[config.mk]
export PLATFORM = ihp-sg13g2
export DESIGN_NAME = rsa_modexp
export DESIGN_NICKNAME = d
export VERILOG_FILES = /design/src/rtl/rsa_modexp_pkg.sv /design/src/rtl/rsa_modmul.sv /design/src/rtl/rsa_modexp.sv
export SDC_FILE = /design/constraint.sdc
export NUM_CORES = 1
export LEC_CHECK = 0
export ABC_AREA = 1
export BUFFER_PORTS_ARGS = -buffer_cell sg13g2_buf_4
export CELL_PAD_IN_SITES_DETAIL_PLACEMENT = 0
export CELL_PAD_IN_SITES_GLOBAL_PLACEMENT = 1
export CORE_MARGIN = 30
export CORE_UTILIZATION = 40
export CTS_CLUSTER_SIZE = 7
export DETAILED_ROUTE_END_ITERATION = 16
export PLACE_DENSITY = 0.66
export SYNTH_ARGS = -nofsm -noshare
export SYNTH_HDL_FRONTEND = slang
export SYNTH_SLANG_ARGS = --single-unit
[constraint.sdc]
create_clock -name clock -period 16.1 [get_ports clock]
set_input_delay 3.22 -clock clock [delete_from_list [all_inputs] [get_ports clock]]
set_output_delay 3.22 -clock clock [all_outputs]
set_load 0.02 [all_outputs]
[src/rtl/rsa_modexp_pkg.sv]
`default_nettype none
// ============================================================================
// rsa_modexp_pkg
// Shared constants and the state encoding for the RSA modular exponentiator.
//   RSA_DATA_WIDTH : default operand/result width
//   STATE_W        : width of the exponentiator state register
//   state_e        : binary-encoded exponentiator states
// Revision: 1.0  initial release
// ============================================================================
package rsa_modexp_pkg;

  localparam int RSA_DATA_WIDTH = 32;
  localparam int STATE_W        = 3;

  typedef enum logic [STATE_W-1:0] {
    ST_IDLE = 3'd0,
    ST_INIT = 3'd1,
    ST_MUL  = 3'd2,
    ST_SQR  = 3'd3,
    ST_DONE = 3'd4
  } state_e;

endpackage
`default_nettype wire

[src/rtl/rsa_modmul.sv]
`default_nettype none
// ============================================================================
// rsa_modmul
// Interleaved MSB-first shift-add modular multiplier: product = a*b mod n.
// Takes exactly W clock edges per product: the first step is computed on the
// start edge straight from the inputs, so back-to-back products can be issued
// in the same cycle the previous done pulse is seen.
// Requires b < n and W >= 2; a may be any value.
//   clock, reset : clock, synchronous active-high reset
//   clr          : synchronous abort (clears all state)
//   start        : begin a product with a, b, n
//   a, b, n      : multiplier (scanned MSB first), multiplicand, modulus
//   done         : one-cycle pulse, product valid
//   product      : registered result, held until the next completion/clear
// Revision: 1.0  initial release
// ============================================================================
module rsa_modmul #(
  parameter int W = 32
) (
  input  logic         clock,
  input  logic         reset,
  input  logic         clr,
  input  logic         start,
  input  logic [W-1:0] a,
  input  logic [W-1:0] b,
  input  logic [W-1:0] n,
  output logic         done,
  output logic [W-1:0] product
);

  localparam int CW = $clog2(W + 1);

  logic [W-1:0]  acc_q, acc_d, mplr_q, mplr_d, mcand_q, mcand_d;
  logic [W-1:0]  mod_q, mod_d, prod_q, prod_d;
  logic [CW-1:0] cnt_q, cnt_d;
  logic          busy_q, busy_d, done_q, done_d;

  // Step operands: live inputs on the start edge, registered copies after.
  logic [W-1:0] s_acc, s_mcand, s_mod, dbl_r, acc_step;
  logic         s_bit;
  logic [W:0]   dbl, sum, ext_mod;

  always_comb begin
    s_acc   = start ? '0      : acc_q;
    s_bit   = start ? a[W-1]  : mplr_q[W-1];
    s_mcand = start ? b       : mcand_q;
    s_mod   = start ? n       : mod_q;
    ext_mod = {1'b0, s_mod};
    // acc < n, so 2*acc < 2n and one subtraction reduces it.
    dbl     = {s_acc, 1'b0};
    dbl_r   = (dbl >= ext_mod) ? (dbl[W-1:0] - s_mod) : dbl[W-1:0];
    // dbl_r < n and b < n, so one subtraction reduces the sum as well.
    sum      = {1'b0, dbl_r} + (s_bit ? {1'b0, s_mcand} : '0);
    acc_step = (sum >= ext_mod) ? (sum[W-1:0] - s_mod) : sum[W-1:0];
  end

  always_comb begin
    acc_d   = acc_q;
    mplr_d  = mplr_q;
    mcand_d = mcand_q;
    mod_d   = mod_q;
    prod_d  = prod_q;
    cnt_d   = cnt_q;
    busy_d  = busy_q;
    done_d  = 1'b0;
    if (start) begin
      acc_d   = acc_step;
      mplr_d  = {a[W-2:0], 1'b0};
      mcand_d = b;
      mod_d   = n;
      cnt_d   = CW'(1);
      busy_d  = 1'b1;
    end else if (busy_q) begin
      acc_d  = acc_step;
      mplr_d = {mplr_q[W-2:0], 1'b0};
      cnt_d  = cnt_q + CW'(1);
      if (cnt_q == CW'(W - 1)) begin
        busy_d = 1'b0;
        done_d = 1'b1;
        prod_d = acc_step;
      end
    end
  end

  always_ff @(posedge clock) begin
    if (reset || clr) begin
      acc_q   <= '0;
      mplr_q  <= '0;
      mcand_q <= '0;
      mod_q   <= '0;
      prod_q  <= '0;
      cnt_q   <= '0;
      busy_q  <= 1'b0;
      done_q  <= 1'b0;
    end else begin
      acc_q   <= acc_d;
      mplr_q  <= mplr_d;
      mcand_q <= mcand_d;
      mod_q   <= mod_d;
      prod_q  <= prod_d;
      cnt_q   <= cnt_d;
      busy_q  <= busy_d;
      done_q  <= done_d;
    end
  end

  assign done    = done_q;
  assign product = prod_q;

endmodule
`default_nettype wire

[src/rtl/rsa_modexp.sv]
`default_nettype none
// ============================================================================
// rsa_modexp
// Right-to-left binary modular exponentiation: rsa_dataout = M^E mod N.
// Sequences one rsa_modmul; each multiply/square is issued in the same cycle
// the previous product completes, so the key-bit decision costs no cycles.
//   clock, reset    : clock, synchronous active-high reset
//   rsa_rst         : synchronous clear from the CU, aborts and returns to IDLE
//   rsa_en          : level start request, sampled only in IDLE
//   rsa_datain      : M      rsa_modulusin : N      rsa_keyin : E
//   rsa_dataout     : registered result
//   rsa_ready       : result valid (held until rsa_rst/reset)
// Revision: 1.0  initial release
// ============================================================================
module rsa_modexp
  import rsa_modexp_pkg::*;
#(
  parameter int DATA_WIDTH = RSA_DATA_WIDTH
) (
  input  logic                  clock,
  input  logic                  reset,
  input  logic                  rsa_rst,
  input  logic                  rsa_en,
  input  logic [DATA_WIDTH-1:0] rsa_datain,
  input  logic [DATA_WIDTH-1:0] rsa_modulusin,
  input  logic [DATA_WIDTH-1:0] rsa_keyin,
  output logic [DATA_WIDTH-1:0] rsa_dataout,
  output logic                  rsa_ready
);

  localparam int W = DATA_WIDTH;

  state_e       state_q, state_d;
  logic [W-1:0] m_q, m_d, n_q, n_d, e_q, e_d;
  logic [W-1:0] base_q, base_d, result_q, result_d, dout_q, dout_d;
  logic         first_q, first_d, ready_q, ready_d;

  logic         mm_start, mm_done;
  logic [W-1:0] mm_a, mm_b, mm_product;

  // Where to go once the current key bit (e[0]) is about to be processed.
  function automatic state_e next_bit_state(input logic [W-1:0] e);
    if (e[0])
      return ST_MUL;
    else if ((e >> 1) != '0)
      return ST_SQR;
    else
      return ST_DONE;
  endfunction

  always_comb begin
    state_d  = state_q;
    m_d      = m_q;
    n_d      = n_q;
    e_d      = e_q;
    base_d   = base_q;
    result_d = result_q;
    first_d  = 1'b0;
    mm_start = 1'b0;
    mm_a     = '0;
    mm_b     = '0;

    unique case (state_q)
      ST_IDLE: begin
        if (rsa_en) begin
          m_d     = rsa_datain;
          n_d     = rsa_modulusin;
          e_d     = rsa_keyin;
          first_d = 1'b1;
          state_d = ST_INIT;
        end
      end
      ST_INIT: begin
        if (n_q < W'(2)) begin
          // Degenerate modulus: everything reduces to 0.
          result_d = '0;
          state_d  = ST_DONE;
        end else if (first_q) begin
          // base = (M * 1) mod N reduces an oversized message.
          mm_start = 1'b1;
          mm_a     = m_q;
          mm_b     = W'(1);
        end else if (mm_done) begin
          base_d   = mm_product;
          result_d = W'(1);
          state_d  = next_bit_state(e_q);
        end
      end
      ST_MUL: begin
        if (mm_done) begin
          result_d = mm_product;
          state_d  = ((e_q >> 1) != '0) ? ST_SQR : ST_DONE;
        end
      end
      ST_SQR: begin
        if (mm_done) begin
          base_d  = mm_product;
          e_d     = e_q >> 1;
          state_d = next_bit_state(e_q >> 1);
        end
      end
      ST_DONE: begin
        state_d = ST_DONE;
      end
      default: state_d = ST_IDLE;
    endcase

    // Chain the next product onto the completing one, using the values
    // that are being written back this cycle.
    if (mm_done && (state_d == ST_MUL)) begin
      mm_start = 1'b1;
      mm_a     = result_d;
      mm_b     = base_d;
    end else if (mm_done && (state_d == ST_SQR)) begin
      mm_start = 1'b1;
      mm_a     = base_d;
      mm_b     = base_d;
    end

    ready_d = (state_q == ST_DONE);
    dout_d  = (state_q == ST_DONE) ? result_q : '0;
  end

  always_ff @(posedge clock) begin
    if (reset || rsa_rst) begin
      state_q  <= ST_IDLE;
      m_q      <= '0;
      n_q      <= '0;
      e_q      <= '0;
      base_q   <= '0;
      result_q <= '0;
      dout_q   <= '0;
      first_q  <= 1'b0;
      ready_q  <= 1'b0;
    end else begin
      state_q  <= state_d;
      m_q      <= m_d;
      n_q      <= n_d;
      e_q      <= e_d;
      base_q   <= base_d;
      result_q <= result_d;
      dout_q   <= dout_d;
      first_q  <= first_d;
      ready_q  <= ready_d;
    end
  end

  rsa_modmul #(
    .W (W)
  ) u_modmul (
    .clock   (clock),
    .reset   (reset),
    .clr     (rsa_rst),
    .start   (mm_start),
    .a       (mm_a),
    .b       (mm_b),
    .n       (n_q),
    .done    (mm_done),
    .product (mm_product)
  );

  assign rsa_dataout = dout_q;
  assign rsa_ready   = ready_q;

endmodule
`default_nettype wire

==> metrics.txt <==
reg2reg start=n_q[30]$_SDFFE_PP0P_; Avg Vias per Cell=5.426; area of the multi-input gates=20020 um^2; setup_tns=0 ns; gr usage total=7.980%; final setup fails=0; crit path kind=in2reg; internal power=1985 uW; synth top area cells=dfrbpq_1, o21ai_1, nand2_1; min Tclk post-route=8.399 ns; later-pin clock latency in the skew report=0.30 ns; pins over their fanout limit=0; maximum number of pins on one net before global-route repair=9; post-synth top area cell=dfrbpq_1; first-pass GRT wire length=138500 um; register area=17830 um^2; ANT cells=0; average wire per standard cell=25.92 um; R2R Path End=u_modmul.acc_q[5]$_SDFFE_PP0P_; Area Growth Syn to Fin=15.13%; Initial Util=40.46%; delay-heaviest family, CP=simple AND/OR/NAND/NOR gates; hold_buf cts=0; site row count=85; r2r setup slk=7.75 ns; Power Dens Cells=53.44 nW/um^2; Ys Warns=1; Worst path slowest cell=buf_1; hpwl dp=76100 um; post-cts sizing count=0; Netlist cell types=42; Crit. path cell count=59; Worst Hold Launch=m_q[0]$_SDFFE_PP0P_; Mapped Cells=2914; antenna-violating nets left=0; Worst Path Buf+Inv=6; CTS tree=built; startpoint types=input pin; Fill cells=6411; worst endpoint required time=16.27 ns; First-pass DRT Iterations=4; cell with the most instances after synthesis=dfrbpq_1; postcts setup bufs=0; Area after DPL=45610 um^2; Max Cap Viol=0; starting DRC count in detailed routing=770; post-synthesis area per instance=14.47 um^2; max incr delay on CP=0.22 ns; worst-margin pin slew=0.4140 ns; Worst Hold Class=reg2reg; Clock Skew=0.01505 ns; Synth top cells by count=dfrbpq_1, nand2_1, o21ai_1, inv_1, a21oi_1; sequential power share=48.1%; Core Region=104300 um^2; Nets=3613; Psw=606.6 uW; total congestion overflow=0; Port Buf Inserts=132; TritonCTS buffer count=61; n_taps=0; fmax=119.1 MHz; Crit. End Element=register; Die Area=148000 um^2; Synth top area share=42.28%; DR DRC count=0; H-tree levels=3; Max rail drop VDD=1.773 mV; crit path max fanout=7; vias in the first global route=20.19k; critical path's most frequent cell=nand2_2; Sw Ratio=23.38%; Clk network pwr share=33.8%; Comb pwr share=18.1%; outcome=completed; Final Max Slew Viols=0; ys flop type=dfrbpq_1; DR vias=19.07k; Yosys reg bits=364; post-route cell area=48560 um^2; CTS sink count=364; wirelength, routed=91110 um; Final GP Congestion=0.4961; leakage dissipation=3.716 uW; Fin. Hold Viols=0; R2R cell count=69; height of the die=384.7 um; CP startpoint=rsa_en; io pins=133; Die X=384.7 um; initial antenna violation count=0; final period utilization=52.17%; RSZ-0062 raised after global routing=false; layout cell share with drive strength beyond 1=18.12%; Seq/Total Area, Yosys=42.28%; Slew HR=83.49%; Worst Setup EP=u_modmul.acc_q[5]$_SDFFE_PP0P_; Cell Area, Synth=42180 um^2; clk slew on worst S/H paths=0.02 ns; critical path arrival=8.57 ns; clk buf depth=3; clock root buffer=buf_16
==> per-layer routing <==
metal | vias to the layer above | wire (um) | GRT usage, %
Metal5 | - | 0 | 0
Metal4 | 0 | 1427 | 0.07938
Metal2 | 8329 | 45430 | 17.74
Metal1 | 10540 | - | -
Metal3 | 204 | 44260 | 14.38
==> cell type report <==
cell class	instances	area share, %
tie	364	5.440
multi-input combinational	2097	41.22
inverter	275	3.344
timing repair buffer	350	7.204
sequential	364	36.72
clock buffer	65	6.072
==> cell usage in the layout, fill, tap and decap left out, drive strengths merged <==
cell / netlist / routed
dfrbpq: 364 / 364
nand2b: 71 / 71
tiehi: 1 / 364
and3: 2 / 2
inv: 275 / 275
nand2: 565 / 565
o21ai: 339 / 339
nor3: 13 / 13
nor2b: 68 / 68
and2: 113 / 113
a21oi: 315 / 315
or2: 3 / 3
a21o: 15 / 15
a221oi: 17 / 17
a22oi: 38 / 38
nand3: 114 / 114
nor2: 311 / 311
nand3b: 2 / 2
xor2: 19 / 19
nand4: 5 / 5
buf: 173 / 415
nor4: 3 / 3
xnor2: 55 / 55
mux2: 29 / 29
==> per-stage QoR <==
step	setup slack, ns	power, uW	instances	hold slack [ns]	util [%]
final	7.701	2595	3515	0.2916	46.58
after global routing	6.734	2695	3515	0.3114	46.58
after CTS	7.523	2605	3515	0.2965	46.58
after detailed placement	7.390	1727	3450	0.2869	43.75
after global placement	7.512	1726	3450	0.2839	43.75
after floorplan	8.905	1657	3277	0.2661	-
==> cells by family (layout without fill, tap and decap cells) <==
logic type | Yosys count | in the layout | synth area share [%]
mux | 29 | 29 | 1.248
xor+xnor | 74 | 74 | 2.547
other cells | 1 | 364 | 0.01721
buf+inv | 452 | 690 | 10.25
flops | 364 | 364 | 42.28
simple gates | 1270 | 1270 | 26.56
compound gates | 724 | 724 | 17.10
==> power groups by stage <==
stage          registers, uW  logic, uW  clock network (uW)
2_1_floorplan           1250        403                   0
3_3_place_gp            1260        470                   0
3_5_place_dp            1260        470                   0
4_1_cts                 1250        471                 887
5_1_grt                 1250        527                 920
6_report                1250        470                 877
==> flip-flops by register name, indices dropped and copies added (netlist names), 3 cells and up <==
name and flops:
u_modmul.mcand_q 32, e_q 32, state_q 3, u_modmul.mod_q 32, result_q 32, u_modmul.mplr_q 31, u_modmul.cnt_q 6, u_modmul.acc_q 32
rsa_dataout 32, base_q 32, n_q 32, m_q 32, u_modmul.product 32
==> tightest hold or removal path: cells and delay by family, from the launching register on <==
kind | cells | cell delay [ns]
flip-flops | 1 | 0.18
AO/OA/AOI/OAI | 1 | 0.05
buffers and inverters | 1 | 0.03
==> how the worst min path moves through the flow <==
stage / end / slack (ns) / depth (start not counted)
2_1_floorplan: m_q[24]$_SDFFE_PP0P_ / 0.27 / 2
3_3_place_gp: m_q[5]$_SDFFE_PP0P_ / 0.28 / 2
3_5_place_dp: m_q[7]$_SDFFE_PP0P_ / 0.29 / 2
4_1_cts: rsa_dataout[0]$_SDFF_PP0_ / 0.30 / 2
5_1_grt: m_q[11]$_SDFFE_PP0P_ / 0.31 / 2
6_report: m_q[0]$_SDFFE_PP0P_ / 0.29 / 2
(Power assumes the default switching activity.)
